--- src/rtl/imem_program_loader.sv ---
// Boot-time loader: parses a framed byte stream (count header, big-endian words,
// XOR checksum), writes words into instruction memory and releases the core on a match.
module imem_program_loader #(
  parameter int ADDR_W = 8
) (
  input  logic              clk_i,
  input  logic              reset_i,
  input  logic              in_valid_i,
  input  logic [7:0]        in_data_i,
  output logic              in_ready_o,
  output logic              imem_we_o,
  output logic [ADDR_W-1:0] imem_addr_o,
  output logic [31:0]       imem_wdata_o,
  output logic              cpu_run_o,
  output logic              load_done_o,
  output logic              load_error_o
);

  typedef enum logic [2:0] {
    S_HDR0 = 3'd0,
    S_HDR1 = 3'd1,
    S_DATA = 3'd2,
    S_CSUM = 3'd3,
    S_DONE = 3'd4,
    S_ERR  = 3'd5
  } state_e;

  localparam logic [16:0] MAX_WORDS = 17'd1 << ADDR_W;

  state_e              state_q, state_d;
  logic [15:0]         count_q, count_d;
  logic [1:0]          byte_cnt_q, byte_cnt_d;
  logic [ADDR_W:0]     word_cnt_q, word_cnt_d;
  logic [31:0]         asm_q, asm_d;
  logic [31:0]         csum_q, csum_d;
  logic                we_q, we_d;
  logic [ADDR_W-1:0]   addr_q, addr_d;
  logic [31:0]         wdata_q, wdata_d;
  logic                run_q, run_d;
  logic                done_q, done_d;
  logic                err_q, err_d;
  logic                ready_q, ready_d;

  logic                xfer_s;
  logic [31:0]         word_s;
  logic [16:0]         hdr_n_s;
  logic [16:0]         words_next_s;

  function automatic logic [31:0] csum_fold(input logic [31:0] acc, input logic [31:0] word);
    return acc ^ word;
  endfunction

  assign xfer_s       = in_valid_i && ready_q;
  assign word_s       = {asm_q[23:0], in_data_i};
  assign hdr_n_s      = {1'b0, count_q[15:8], in_data_i};
  assign words_next_s = 17'(word_cnt_q) + 17'd1;

  // Next-state and output decode for the frame parser.
  always_comb begin
    state_d    = state_q;
    count_d    = count_q;
    byte_cnt_d = byte_cnt_q;
    word_cnt_d = word_cnt_q;
    asm_d      = asm_q;
    csum_d     = csum_q;
    we_d       = 1'b0;
    addr_d     = addr_q;
    wdata_d    = wdata_q;
    run_d      = run_q;
    done_d     = done_q;
    err_d      = err_q;
    case (state_q)
      S_HDR0: begin
        if (xfer_s) begin
          count_d[15:8] = in_data_i;
          state_d       = S_HDR1;
        end else begin
          state_d = S_HDR0;
        end
      end
      S_HDR1: begin
        if (xfer_s) begin
          count_d = hdr_n_s[15:0];
          if (hdr_n_s > MAX_WORDS) begin
            state_d = S_ERR;
            err_d   = 1'b1;
          end else if (hdr_n_s == 17'd0) begin
            state_d = S_CSUM;
          end else begin
            state_d = S_DATA;
          end
        end else begin
          state_d = S_HDR1;
        end
      end
      S_DATA: begin
        if (xfer_s) begin
          asm_d      = word_s;
          byte_cnt_d = byte_cnt_q + 2'd1;
          if (byte_cnt_q == 2'd3) begin
            we_d       = 1'b1;
            addr_d     = word_cnt_q[ADDR_W-1:0];
            wdata_d    = word_s;
            csum_d     = csum_fold(csum_q, word_s);
            word_cnt_d = word_cnt_q + {{ADDR_W{1'b0}}, 1'b1};
            // The word counter is one wider than the address so N = 2^ADDR_W terminates.
            if (words_next_s == {1'b0, count_q}) begin
              state_d = S_CSUM;
            end else begin
              state_d = S_DATA;
            end
          end else begin
            state_d = S_DATA;
          end
        end else begin
          state_d = S_DATA;
        end
      end
      S_CSUM: begin
        if (xfer_s) begin
          asm_d      = word_s;
          byte_cnt_d = byte_cnt_q + 2'd1;
          if (byte_cnt_q == 2'd3) begin
            if (word_s == csum_q) begin
              state_d = S_DONE;
              run_d   = 1'b1;
              done_d  = 1'b1;
            end else begin
              state_d = S_ERR;
              err_d   = 1'b1;
            end
          end else begin
            state_d = S_CSUM;
          end
        end else begin
          state_d = S_CSUM;
        end
      end
      S_DONE: begin
        state_d = S_DONE;
      end
      S_ERR: begin
        state_d = S_ERR;
      end
      default: begin
        state_d = S_ERR;
        err_d   = 1'b1;
        run_d   = 1'b0;
        done_d  = 1'b0;
      end
    endcase
    ready_d = (state_d != S_DONE);
  end

  // State and output registers; reset wins over a concurrent byte transfer.
  always_ff @(posedge clk_i) begin
    if (reset_i) begin
      state_q    <= S_HDR0;
      count_q    <= 16'd0;
      byte_cnt_q <= 2'd0;
      word_cnt_q <= '0;
      asm_q      <= 32'd0;
      csum_q     <= 32'd0;
      we_q       <= 1'b0;
      addr_q     <= '0;
      wdata_q    <= 32'd0;
      run_q      <= 1'b0;
      done_q     <= 1'b0;
      err_q      <= 1'b0;
      ready_q    <= 1'b1;
    end else begin
      state_q    <= state_d;
      count_q    <= count_d;
      byte_cnt_q <= byte_cnt_d;
      word_cnt_q <= word_cnt_d;
      asm_q      <= asm_d;
      csum_q     <= csum_d;
      we_q       <= we_d;
      addr_q     <= addr_d;
      wdata_q    <= wdata_d;
      run_q      <= run_d;
      done_q     <= done_d;
      err_q      <= err_d;
      ready_q    <= ready_d;
    end
  end

  assign in_ready_o   = ready_q;
  assign imem_we_o    = we_q;
  assign imem_addr_o  = addr_q;
  assign imem_wdata_o = wdata_q;
  assign cpu_run_o    = run_q;
  assign load_done_o  = done_q;
  assign load_error_o = err_q;

endmodule

--- config.mk ---
export PLATFORM = asap7
export DESIGN_NAME = imem_program_loader
export DESIGN_NICKNAME = d
export VERILOG_FILES = /design/src/rtl/imem_program_loader.sv
export SDC_FILE = /design/constraint.sdc
export NUM_CORES = 1
export LEC_CHECK = 0
export BUFFER_PORTS_ARGS = -buffer_cell BUFx2_ASAP7_75t_R
export CAP_MARGIN = 15
export CORE_UTILIZATION = 25
export CORNER = TC
export CTS_CLUSTER_DIAMETER = 40
export DETAILED_ROUTE_END_ITERATION = 6
export PLACE_DENSITY_LB_ADDON = 0.05
export SLEW_MARGIN = 0
export SYNTH_ARGS = -nofsm -noshare
export SYNTH_HDL_FRONTEND = slang
export SYNTH_SLANG_ARGS = --single-unit
--- constraint.sdc ---
# times in ps, capacitances in fF
create_clock -name clk_i -period 740 [get_ports clk_i]
set_clock_uncertainty 5 [all_clocks]
set_input_delay 111 -clock clk_i [delete_from_list [all_inputs] [get_ports clk_i]]
set_output_delay 111 -clock clk_i [all_outputs]
set_load 0.5 [all_outputs]
==> results, run 1 <==
- The flow ran to the end, and the final reports show no timing, DRC or antenna violations.
- The placement row count is 70.
- The arrival time at the worst endpoint is about 460 ps.
- The initial utilization of the core area, before any placement, comes to 25.5%.
- The highest net fanout along the worst path is 66.
- The final layout net count is 709.
- The fraction of the yosys area taken by sequential cells is between 40% and 50%.
- The switching fraction of total power is 22.4%.
- For this design the ratio of total power to cell area is slightly above 5000 nW/um^2.
- The number of antenna diodes is 0.
- TritonCTS created 17 clock buffers.
- The die span in x is 21.2 um.
- The part of the total power dissipated in the clock network is approximately half.
- The non-filler instance count after layout is 851.
- The root buffer cell is BUFx4_ASAP7_75t_R.
- The first-pass GRT wire length is 3160 um.
- The final setup TNS is 0 ps.
- The min-delay analysis places its worst path in the category flip-flop to flip-flop.
- Gates resized during post-CTS repair numbered 0.
- No sink is reached through more buffers than the 2 on the longest clock path.
- Combinational cells account for 7.8% of the total power.
- At the pin with the least slew margin, the transition time is about 240 ps.
- Synthesis produced a netlist with a net count of 676.
- VDD sags by at most approximately 0.0016 V.
- The die area is 450 um^2.
- The clock-pin slew on the worst setup and hold paths is approximately 15 ps.
- The area added between synthesis and finish is 12.3%.
- For this run, the number of Yosys warnings is 1.
- The post-synthesis cell type count is 32.
- Based on the critical path, the design can be clocked at up to ~2.5 GHz.
- The length of the first detailed-routing pass in iterations is 4.
- The leftover overflow at the end of global routing is 0.
- Dividing the detail-routed via count by the number of cells gives 6.62.
- The routed wire length is between 2000 and 2500 um.
- Clock latency on the worst-skew pair, taken at its later pin, is around 86 ps.
- Cell internal power was estimated by the tool at 0.415 mW.
- The top-level I/O count is 56.
- The remaining routing DRC violations is 0.
- The critical path is of the primary input to flip-flop type.
- In this run, flip-flops and latches consume 41.9% of the power.
- The final critical path time including I/O delays and setup is between 300 and 400 ps.
- The worst setup path is captured at a flip-flop.
- The tool flagged a number of max-cap violations equal to 0.
- The via count of the first global-routing pass is roughly 5400.
- The placed cell count is 819.
- The count of hold-fix buffers inserted at cts is 0.
- Setup violations remaining at the end of the flow were counted as 0.
- The count of pins over their slew limit was 0.
- The switching power is 0.120 mW.
- The total design power is 0.535 mW.
- After layout, the worst path uses 53.6% of the clock period.
- The clock tree from TritonCTS is done.
- Each instance of the synthesized netlist takes up on average 0.139 um^2.
- The number of fillers in the final layout is 1666.
- The global-route total usage across every layer is 5.79%.
- Of the cells placed in the final design, the portion with a size suffix greater than 1 is 47.7%.
- Synthesis produced 665 cells.
- The final count of hold timing violations is 0.
- For this design, the sink count on the clock tree is 130.
- The post-synth design cell area is roughly 90 um^2.
- The final weighted congestion of routability-driven global placement is 0.526.
- The largest net degree at the start of global routing is 67.
- The routed via count is around 5600.
- After synthesis the netlist holds a flip-flop and latch count of 130.
- Setup repair after global routing left no endpoint under its margin.
- The floorplan step defined a core boundary enclosing between 300 and 400 um^2.
- The floorplan die height is 21.2 um.
- The worst setup path is launched from a primary input.
- The cell leakage power is 106 nW.
- The relative slew slack is roughly 24%.
- Dividing the detail-routed wire length by the instance count gives 2.49 um.
- The H-tree level count is 4.
- Post-CTS timing repair inserted 0 buffers for setup.
- The half-perimeter wire length of the detailed placement result is 1440 um.
- The residual antenna-violating net count after detailed routing is 0.
- The DRC marker count from the first detailed-route iteration is 100.
- At the worst endpoint, the required time is just over 800 ps.
- Port buffering added 55 buffers.
-- flip-flops by register name, summed over array words and instances, names as in the netlist --
register and count:
csum_q 32, in_ready_o 1, asm_q 24, imem_addr_o 8
state_q 3, word_cnt_q 9, imem_we_o 1, load_error_o 1
load_done_o 1, imem_wdata_o 32, count_q 16, byte_cnt_q 2
-- critical path: stages --
cell and delay (ps):
BUFx2_ASAP7_75t_R 78, INVx2_ASAP7_75t_R 97, BUFx6f_ASAP7_75t_R 51, OA211x2_ASAP7_75t_R 78
-- cells in the mapped netlist --
| master | number | area share [%] |
|---|---|---|
| BUFx4f_ASAP7_75t_R | 1 | 0.13 |
| INVx3_ASAP7_75t_R | 1 | 0.079 |
| INVx1_ASAP7_75t_R | 62 | 2.9 |
| OA31x2_ASAP7_75t_R | 2 | 0.47 |
| AOI211x1_ASAP7_75t_R | 2 | 0.38 |
| AND2x2_ASAP7_75t_R | 54 | 5.1 |
| OR2x2_ASAP7_75t_R | 2 | 0.19 |
| BUFx3_ASAP7_75t_R | 9 | 0.85 |
| OA211x2_ASAP7_75t_R | 49 | 6.2 |
| XOR2x2_ASAP7_75t_R | 58 | 10 |
| BUFx6f_ASAP7_75t_R | 3 | 0.47 |
| NOR2x1_ASAP7_75t_R | 34 | 3.2 |
| OR3x1_ASAP7_75t_R | 33 | 3.1 |
| XNOR2x2_ASAP7_75t_R | 41 | 7.1 |
| OAI21x1_ASAP7_75t_R | 3 | 0.38 |
| AO21x1_ASAP7_75t_R | 3 | 0.28 |
| INVx2_ASAP7_75t_R | 1 | 0.063 |
| AOI22x1_ASAP7_75t_R | 1 | 0.16 |
| BUFx2_ASAP7_75t_R | 30 | 2.4 |
| AO32x1_ASAP7_75t_R | 2 | 0.25 |
| XNOR2x1_ASAP7_75t_R | 1 | 0.19 |
| OR4x1_ASAP7_75t_R | 15 | 1.7 |
| AND4x1_ASAP7_75t_R | 9 | 0.99 |
| OA22x2_ASAP7_75t_R | 1 | 0.16 |
| NAND2x1_ASAP7_75t_R | 54 | 5.1 |
| AND5x1_ASAP7_75t_R | 5 | 0.63 |
| OR4x2_ASAP7_75t_R | 1 | 0.13 |
| OR5x1_ASAP7_75t_R | 2 | 0.25 |
| OA21x2_ASAP7_75t_R | 38 | 4.2 |
| AO221x2_ASAP7_75t_R | 1 | 0.17 |
| AND3x1_ASAP7_75t_R | 17 | 1.6 |
| DFFHQNx1_ASAP7_75t_R | 130 | 41 |
-- cell type report --
| type | count | area, um^2 | share of cell area (%) |
|---|---|---|---|
| Multi-Input combinational cell | 428 | 48.1 | 46.4 |
| Sequential cell | 130 | 37.9 | 36.5 |
| Clock buffer | 26 | 6.05 | 5.83 |
| Timing Repair Buffer | 57 | 4.24 | 4.09 |
| Tap cell | 140 | 4.08 | 3.94 |
| Inverter | 64 | 2.86 | 2.76 |
| Clock inverter | 6 | 0.496 | 0.478 |
-- layer usage --
layer / GRT usage (%) / wire (um) / up-vias
M1: - / - / 2247
M2: 13.2 / 955 / 3186
M3: 11.7 / 1040 / 151
M4: 1.92 / 80 / 49
M5: 1.42 / 40 / 0
M6: 0 / 0 / 0
M7: 0 / 0 / -
-- stage by stage --
step,hold slack [ps],util [%],worst slack (ps),cell area (um^2)
after global placement,64.5,26.8,295,97.2
after CTS,61.9,28.6,367,104
after floorplan,62.8,-,418,92.4
after detailed placement,64.2,26.8,293,97.2
final,64.8,28.6,343,104
after global routing,59.0,28.6,336,104
-- cell families (layout without fill, tap and decap cells) --
kind of cell / after synthesis / count (layout) / share of synthesized area (%)
DFF: 130 / 130 / 41.0
buffers and inverters: 107 / 153 / 6.90
and+or+nand+nor: 226 / 226 / 22.0
AOI/OAI and AO/OA: 102 / 102 / 12.6
xor gates and xnor gates: 100 / 100 / 17.4
-- placed cells by master (no fill, tap or decap), types with 2 or more instances in the layout --
| master | Yosys | routed |
|---|---|---|
| DFFHQNx1_ASAP7_75t_R | 130 | 130 |
| INVx1_ASAP7_75t_R | 62 | 61 |
| XOR2x2_ASAP7_75t_R | 58 | 58 |
| BUFx2_ASAP7_75t_R | 30 | 55 |
| NAND2x1_ASAP7_75t_R | 54 | 54 |
| AND2x2_ASAP7_75t_R | 54 | 54 |
| OA211x2_ASAP7_75t_R | 49 | 49 |
| XNOR2x2_ASAP7_75t_R | 41 | 41 |
| OA21x2_ASAP7_75t_R | 38 | 38 |
| NOR2x1_ASAP7_75t_R | 34 | 34 |
| OR3x1_ASAP7_75t_R | 33 | 33 |
| BUFx10_ASAP7_75t_R | 0 | 20 |
| AND3x1_ASAP7_75t_R | 17 | 17 |
| OR4x1_ASAP7_75t_R | 15 | 15 |
| AND4x1_ASAP7_75t_R | 9 | 9 |
| INVx3_ASAP7_75t_R | 1 | 5 |
| AND5x1_ASAP7_75t_R | 5 | 5 |
| BUFx24_ASAP7_75t_R | 0 | 4 |
| OAI21x1_ASAP7_75t_R | 3 | 3 |
| AO21x1_ASAP7_75t_R | 3 | 3 |
| INVx2_ASAP7_75t_R | 1 | 2 |
| AO32x1_ASAP7_75t_R | 2 | 2 |
| OR5x1_ASAP7_75t_R | 2 | 2 |
| AOI211x1_ASAP7_75t_R | 2 | 2 |
| OR2x2_ASAP7_75t_R | 2 | 2 |
| OA31x2_ASAP7_75t_R | 2 | 2 |
| INVx5_ASAP7_75t_R | 0 | 2 |
-- power by group through the flow --
stage | Combinational, mW | Sequential [mW] | Clock (mW)
detailed placement | 0.0420 | 0.231 | 0
global placement | 0.0418 | 0.231 | 0
CTS | 0.0421 | 0.224 | 0.274
finish | 0.0415 | 0.224 | 0.270
floorplan | 0.0362 | 0.230 | 0
global route | 0.0439 | 0.224 | 0.281
-- worst paths after layout --
path | cells past startpoint | endpoint | start | slack, ps
worst max-delay path | 4 | asm_q[7] | reset_i | 343
worst min-delay path | 2 | imem_wdata_o[27] | imem_wdata_o[27] | 65
worst max register to register | 5 | imem_wdata_o[20] | in_ready_o | 364
worst min register to register | 2 | imem_wdata_o[27] | imem_wdata_o[27] | 65
No activity file was read; power rests on OpenSTA's default activity.
==> run 2: changes to the inputs <==
--- a/config.mk
+++ b/config.mk
@@ -5,6 +5,7 @@
 export SDC_FILE = /design/constraint.sdc
 export NUM_CORES = 1
 export LEC_CHECK = 0
+export ABC_AREA = 1
 export BUFFER_PORTS_ARGS = -buffer_cell BUFx2_ASAP7_75t_R
 export CAP_MARGIN = 15
 export CORE_UTILIZATION = 25
==> constraint.sdc (replaced) <==
# times in ps, capacitances in fF
create_clock -name clk_i -period 330 [get_ports clk_i]
set_clock_uncertainty 5 [all_clocks]
set_input_delay 49.5 -clock clk_i [delete_from_list [all_inputs] [get_ports clk_i]]
set_output_delay 49.5 -clock clk_i [all_outputs]
set_load 0.5 [all_outputs]
==> run 2 against run 1 <==
Compared with the run above:
- worst hold slack lost 50 ps
- non-clock buffer count grew 19
- setup slack got worse by 310 ps
- via count rose by 4.8%
- critical path depth is 4 higher
- wire length shrank 1.5%
- cell area is 1.1% higher
- register-to-register slack lost 330 ps
- highest routed layer unchanged
- first-iteration DRC count shrank 7.0%
==> results, run 2 <==
- The post-synthesis average cell area was 0.129 um^2 (-6.9%).
- In the layout the commonest cells are OA21x2_ASAP7_75t_R, DFFHQNx1_ASAP7_75t_R, INVx1_ASAP7_75t_R.
- The number of flip-flops and latches in the synthesized netlist came to 130 (unchanged).
- The length of the first detailed-routing pass in iterations is 4 (unchanged).
- The number of clock sinks is 130 (unchanged).
- Based on the critical path, the design can be clocked at up to 3.34 GHz.
- The average wire per cell in the routed design is 2.26 um (-9.3%).
- The die area is 451 um^2 (+0.18%).
- The relative slew slack is 32.6% (+8.3 points).
- The final critical path takes up 90.8% of the cycle.
- The worst setup slack for register-to-register paths is 30 ps (-334 ps).
- The dominant register cell in the synthesized netlist is DFFHQNx1_ASAP7_75t_R.
- The routed wire length is 2080 um (-1.5%).
- The kind of critical path is flip-flop to flip-flop.
- The fraction of M4 tracks used by global routing is 1.54% (-0.38 points).
- The residual antenna-violating net count after detailed routing came to 0 (unchanged).
- The flow ran to the end, and the final reports show no timing, DRC or antenna violations.
- The M2 routing resource usage after global routing is 13.9% (+0.69 points).
- The placement row count is 70 (unchanged).
- The largest net degree at the start of global routing is 105 (+57%).
- The floorplan die height is 21.2 um (about the same).
- The effective utilization at floorplan was 25.5% (+0.052 points).
- The final weighted congestion of routability-driven global placement is 0.542 (+3.0%).
- The routing usage on M3 is 11.2% (-0.42 points).
- The placed cell count came to 886 (+8.2%).
- The global routing stage identified its most utilized layer as M2.
- The transition time of the tightest slew-check pin was 216 ps (-26.7 ps).
- The final count of hold timing violations is 0 (unchanged).
- In the post-synthesis netlist, the biggest area contributors are DFFHQNx1_ASAP7_75t_R, OA21x2_ASAP7_75t_R, NAND2x1_ASAP7_75t_R.
- The post-synthesis cell type count came to 27 (-16%).
- The highest net fanout along the worst path came to 47 (-29%).
- The number of standard cells after synthesis was 716 (+7.7%).
- The total length of routed M4 wires is 79 um (-1.3%).
- The remaining routing DRC violations was 0 (unchanged).
- The biggest cell delay along the critical path is 58 ps (-39 ps).
- Setup repair after global routing left no endpoint under its margin.
- The most frequent standard cell in the layout excluding fill and tap cells is OA21x2_ASAP7_75t_R.
- Compared with the post-synthesis result, the final layout area differs by 13.3%.
- The standard cell with the maximum stage delay on the critical path is DFFHQNx1_ASAP7_75t_R.
- TritonCTS built the clock tree.
- The area of the core came to 362 um^2 (unchanged).
- The cell leakage power came to 108 nW (+1.9%).
- The root buffer cell is BUFx4_ASAP7_75t_R.
- The half-perimeter wire length of the detailed placement result is 1430 um (-0.78%).
- The min-delay analysis places its worst path in the category primary input to flip-flop.
- The commonest cells after synthesis are OA21x2_ASAP7_75t_R, DFFHQNx1_ASAP7_75t_R, INVx1_ASAP7_75t_R, NAND2x1_ASAP7_75t_R, NOR2x1_ASAP7_75t_R.
- The clock latency of the later-clocked register in the worst-skew pair came to 85 ps (about the same).
- The DRC marker count from the first detailed-route iteration is 93 (-7.0%).
- The power density over cell area is 10700 nW/um^2 (+110%).
- The kind of start point of the critical path is a flip-flop.
- The count of pins over their slew limit came to 0 (unchanged).
- The final critical path time including I/O delays and setup is 300 ps.
- The reported max-cap violation count is 0 (unchanged).
- The layout cell share with drive strength beyond 1 is 43.4% (-4.3 points).
- The via count of the first global-routing pass is 5667 (+5.5%).
- The non-filler instance count after layout came to 924 (+8.6%).
- The data required time of the worst path came to 400 ps (-406 ps).
- The final instance area is 105 um^2 (+1.1%).
- The fraction of the yosys area taken by sequential cells is 41.0% (-0.084 points).
- The total of warnings raised by yosys was 1 (unchanged).
- The H-tree level count is 4 (unchanged).
- The total of endpoints with negative setup slack in the final report is 0 (unchanged).
- The post-cts resize count came to 0 (unchanged).
- The leftover overflow at the end of global routing came to 0 (unchanged).
- The fraction of synthesized cell area taken by the top area cell type is 41.0% (-0.084 points).
- The global-route total usage across every layer is 5.80% (about the same).
- Of all cell types, the one taking the most synthesized area is DFFHQNx1_ASAP7_75t_R.
- The total length of routed M3 wires came to 970 um (-6.6%).
- The M2 wire length is 989 um (+3.6%).
- The number of CTS-inserted buffers was 17 (unchanged).
- The clock-pin slew on the worst setup and hold paths is 14 ps (about the same).
- The arrival time at the worst endpoint was 370 ps (-93 ps).
- The total design power is 1.12 mW (+110%).
- The die span in x was 21.2 um (about the same).
- Traced cell by cell, the critical path runs through INVx2 -> NOR2x1 -> INVx1 -> NOR3x2 -> INVx3 -> BUFx6f -> NAND2x1 -> OA211x2.
- The routed via count is 5904 (+4.8%).
- The share of flip-flops with an asynchronous set or reset after synthesis was 0% (unchanged).
- The top-level I/O count is 56 (unchanged).
- The net count of the mapped netlist is 727 (+7.5%).
- STA classifies the critical path endpoint as a flip-flop.
- The number of antenna diodes came to 0 (unchanged).
- The final layout net count is 784 (+11%).
- The maximum vdd drop is 0.00291 V (+83%).
- The count of buffers from port buffering was 55 (unchanged).
- The first-pass GRT wire length is 3200 um (+1.3%).
- The final setup TNS came to 0 ps (unchanged).
- The routed via count divided by cell count is 6.39 (-3.5%).
- The post-synth design cell area is 92.6 um^2 (+0.21%).
- The cell area after placement is 99.2 um^2 (+2.1%).
- The maximum number of buffers from clock root to sink is 2 (unchanged).
- OA21x2_ASAP7_75t_R is the most common cell in the netlist.
-- run 2: cell count changes in the layout (fill, tap and decap cells not counted), sizes merged, moves of 30 or more --
cell,before,now
XNOR2,42,10
AND2,54,8
INV,70,120
OR3,33,3
OA21,38,135
AOI21,0,38
-- run 2: area by class of cell --
class,count,area (um^2)
repair buffers,76,6.08
flip-flops and latches,130,37.9
inverters,118,5.26
fillers,1665,257
clock buffers,28,4.93
multi-input cells,430,46.4
clock inverters,2,0.146
well taps,140,4.08
-- run 2: what timing repair did --
action	in CTS	in global routing
hold buffers	8	0
setup buffers	0	0
endpoints found under the hold margin	18	0
-- run 2: worst paths after layout --
path                      from               to  depth (start not counted)
setup reg to reg    state_q[2]       csum_q[10]                          8
hold reg to reg    count_q[14]      count_q[14]                          1
setup / recovery    state_q[2]       csum_q[10]                          8
hold / removal    in_data_i[2]  imem_wdata_o[2]                          3
-- run 2: through the flow --
stage / util (%) / setup slack [ps] / hold slack (ps)
floorplan: - / 49.0 / 45.1
global placement: 27.4 / 30.3 / 46.5
detailed placement: 27.4 / 26.9 / 46.8
CTS: 28.9 / 34.2 / 12.2
global route: 28.9 / 13.3 / 9.41
finish: 28.9 / 30.4 / 15.1
-- run 2: kinds of logic (layout without fill, tap and decap cells) --
logic type / after synthesis / in the layout / synth area share [%]
AOI/OAI and AO/OA: 246 / 246 / 28.1
xor gates and xnor gates: 41 / 41 / 7.12
buffers and inverters: 156 / 224 / 8.87
DFF: 130 / 130 / 41.0
and+or+nand+nor: 143 / 143 / 15.0
-- run 2: where the power goes --
part           leakage, nW  internal [mW]  switching, mW
clock                 7.26          0.300          0.186
sequential            28.5          0.496         0.0134
combinational         71.9         0.0517         0.0764
-- run 2: worst max-delay path, delay by kind of cell, from the launching register on --
| kind | cells | cell delay [ps] |
|---|---|---|
| flops | 1 | 58 |
| simple gates | 3 | 61 |
| buf+inv | 4 | 104 |
| compound gates | 1 | 38 |
-- run 2: metal layers --
| layer | vias to the layer above | part of all wire [%] |
|---|---|---|
| M1 | 2406 | - |
| M2 | 3286 | 47 |
| M3 | 168 | 47 |
| M4 | 44 | 3.8 |
| M5 | 0 | 2.2 |
| M6 | 0 | 0 |
| M7 | - | 0 |
==> run 3: changes to the inputs <==
--- a/config.mk
+++ b/config.mk
@@ -5,7 +5,6 @@
 export SDC_FILE = /design/constraint.sdc
 export NUM_CORES = 1
 export LEC_CHECK = 0
-export ABC_AREA = 1
 export BUFFER_PORTS_ARGS = -buffer_cell BUFx2_ASAP7_75t_R
 export CAP_MARGIN = 15
 export CORE_UTILIZATION = 25
==> run 3 against run 2 <==
Compared with the run above:
- non-clock buffer count grew 14
- utilization grew 0.089 points
- combinational power shrank 20%
- first-iteration DRC count grew 20%
- critical path depth shrank 2
- count of clock-buffer cells in the layout shrank 1
- via count shrank 2.8%
- maximum frequency grew 1.6%
- worst hold slack lost 0.15 ps
- total power shrank 3.1%
- largest cell class unchanged
==> results, run 3 (synthesized netlist as in run 1, its figures left out) <==
- The via count of the first global-routing pass came to 5393 (-4.8%).
- The data required time of the worst path was 398 ps (-3 ps).
- The count of pins over their slew limit is 0 (unchanged).
- TritonCTS built the clock tree.
- The clock latency of the later-clocked register in the worst-skew pair was 86 ps (about the same).
- STA classifies the critical path startpoint as a flip-flop.
- The final critical-path share of the clock period is 89.4% (-1.4 points).
- The power density over cell area is 10400 nW/um^2 (-3.4%).
- The routed wire length is 2190 um (+5.2%).
- The worst hold path begins at in_data_i[2].
- The worst slack at placement is 36.2 ps (+9.28 ps).
- The root buffer cell is BUFx4_ASAP7_75t_R.
- The relative slew slack is 54.5% (+22 points).
- The area of the core came to 362 um^2 (unchanged).
- The half-perimeter wire length of the detailed placement result came to 1580 um (+10%).
- The residual antenna-violating net count after detailed routing was 0 (unchanged).
- The worst setup slack for register-to-register paths is 35 ps (+5 ps).
- The number of clock sinks is 130 (unchanged).
- The flow ran to the end, and the final reports show no timing, DRC or antenna violations.
- The top achievable clock speed is 3.39 GHz (+1.6%).
- The global-route total usage across every layer is 5.95% (+0.15 points).
- The largest net degree at the start of global routing is 40 (-62%).
- The routed via count is 5736 (-2.8%).
- Leaving out fill and tap cells, the most frequent cells in the layout are DFFHQNx1_ASAP7_75t_R, BUFx2_ASAP7_75t_R, INVx1_ASAP7_75t_R.
- The maximum vdd drop came to 0.00301 V (+3.6%).
- The DRC marker count from the first detailed-route iteration is 112 (+20%).
- Relative to the synthesized area, the layout overhead comes to 13.9%.
- The kind of critical path is flip-flop to flip-flop.
- The worst flop-to-flop path startpoint is in_ready_o.
- The M2 wire length was 997 um (+0.81%).
- The length of the first detailed-routing pass in iterations was 4 (unchanged).
- The die span in x came to 21.2 um (about the same).
- The path with the worst hold slack has its endpoint at asm_q[2].
- The arrival time at the worst endpoint was 363 ps (-7 ps).
- The final layout net count is 742 (-5.4%).
- The path depth of the worst reg2reg path is 6 (-2).
- The number of buffers inserted to repair setup after CTS is 0 (unchanged).
- The placement row count is 70 (unchanged).
- The first-pass GRT wire length is 3220 um (+0.53%).
- The leftover overflow at the end of global routing was 0 (unchanged).
- The final count of hold timing violations came to 0 (unchanged).
- The final worst setup slack is 35.1 ps (+4.65 ps).
- The final weighted congestion of routability-driven global placement is 0.536 (-1.1%).
- The worst hold-check path type is primary input to flip-flop.
- The average wire per cell in the routed design is 2.49 um (+10%).
- The hold-critical path depth was 3 (unchanged).
- The top-level I/O count is 56 (unchanged).
- The highest net fanout along the worst path was 39 (-17%).
- The worst register-to-register path ends at imem_wdata_o[10].
- The effective utilization at floorplan is 25.5% (-0.052 points).
- The transition time of the tightest slew-check pin is 146 ps (-69.9 ps).
- The worst setup path is captured at a flip-flop.
- The floorplan die height came to 21.2 um (about the same).
- The maximum number of buffers from clock root to sink is 2 (unchanged).
- Setup repair after global routing left no endpoint under its margin.
- The H-tree level count is 4 (unchanged).
- The total length of routed M3 wires is 1040 um (+6.9%).
- The count of buffers from port buffering was 55 (unchanged).
- The final setup TNS was 0 ps (unchanged).
- The cell leakage power is 109 nW (+0.79%).
- The reported max-cap violation count is 0 (unchanged).
- The die area is 450 um^2 (-0.18%).
- The number of CTS-inserted buffers was 17 (unchanged).
- The library cell used most frequently in the layout, excluding fill and tap cells, is DFFHQNx1_ASAP7_75t_R.
- The routed via count divided by cell count is 6.51 (+1.9%).
- The final critical path time including I/O delays and setup was 295 ps (-4.65 ps).
- The total length of routed M4 wires is 96 um (+22%).
- The clock-pin slew on the worst setup and hold paths is 16 ps (+2 ps).
- The number of antenna diodes is 0 (unchanged).
- The topmost layer with routed signal wires is M7.
- The layout cell share with drive strength beyond 1 is 49.8% (+6.4 points).
- The remaining routing DRC violations is 0 (unchanged).
- The total of endpoints with negative setup slack in the final report was 0 (unchanged).
run 3: cell count changes in the layout (fill, tap and decap cells not counted), sizes merged, moves of 15 or more:
| cell | previous run | this run |
|---|---|---|
| AOI21 | 38 | 0 |
| OA211 | 34 | 49 |
| OA21 | 135 | 38 |
| XOR2 | 31 | 58 |
| AO21 | 28 | 3 |
| OR4 | 0 | 16 |
| AND2 | 8 | 54 |
| OR3 | 3 | 33 |
| NAND2 | 73 | 54 |
| XNOR2 | 10 | 42 |
| INV | 120 | 66 |
run 3: area by class of cell:
type	count	area (um^2)
clock buffer	27	4.84
clock inverter	2	0.146
fill	1641	257
inverter	64	2.86
multi-input combinational	428	48.1
sequential	130	37.9
tap	140	4.08
timing repair buffer	90	7.25
run 3: where the power goes:
part | internal, mW | total, mW | switching [mW]
clock network | 0.297 | 0.484 | 0.187
registers | 0.489 | 0.503 | 0.0135
logic | 0.0518 | 0.102 | 0.0501
total | 0.838 | 1.09 | 0.251
run 3: critical path, cell delays in order, from the launching register on:
cell and delay, ps:
DFFHQNx1_ASAP7_75t_R 72, INVx3_ASAP7_75t_R 18, AND4x1_ASAP7_75t_R 51, AND2x2_ASAP7_75t_R 28, BUFx6f_ASAP7_75t_R 25, OA21x2_ASAP7_75t_R 40
NOR2x1_ASAP7_75t_R 10
run 3: how the worst max path moves through the flow:
| stage | startpoint | endpoint | cells after the start |
|---|---|---|---|
| final | in_ready_o | imem_wdata_o[10] | 6 |
| after global placement | in_valid_i | word_cnt_q[5] | 7 |
| after global routing | in_ready_o | imem_wdata_o[13] | 6 |
| after detailed placement | in_valid_i | word_cnt_q[5] | 7 |
| after floorplan | state_q[2] | csum_q[30] | 7 |
| after CTS | in_ready_o | imem_wdata_o[4] | 6 |
run 3: routing by layer:
layer / vias to the layer above / GRT usage, %
M1: 2310 / -
M2: 3174 / 13.8
M3: 194 / 11.6
M4: 54 / 1.90
M5: 2 / 1.75
M6: 2 / 0
M7: - / 0
run 3: stage by stage:
stage,hold slack [ps],instance area (um^2),std cells,power (mW),util (%)
floorplan,62.8,92.4,665,0.596,-
CTS,0.369,105,880,1.10,29.0
detailed placement,64.8,99.9,848,0.619,27.6
global route,9.29,105,881,1.12,29.0
global placement,64.5,99.9,848,0.619,27.6
finish,15.0,105,881,1.09,29.0
run 3: what timing repair did:
item	4_1_cts	5_1_grt
hold buffers	3	1
resized for setup	0	0
endpoints found under the hold margin	3	2
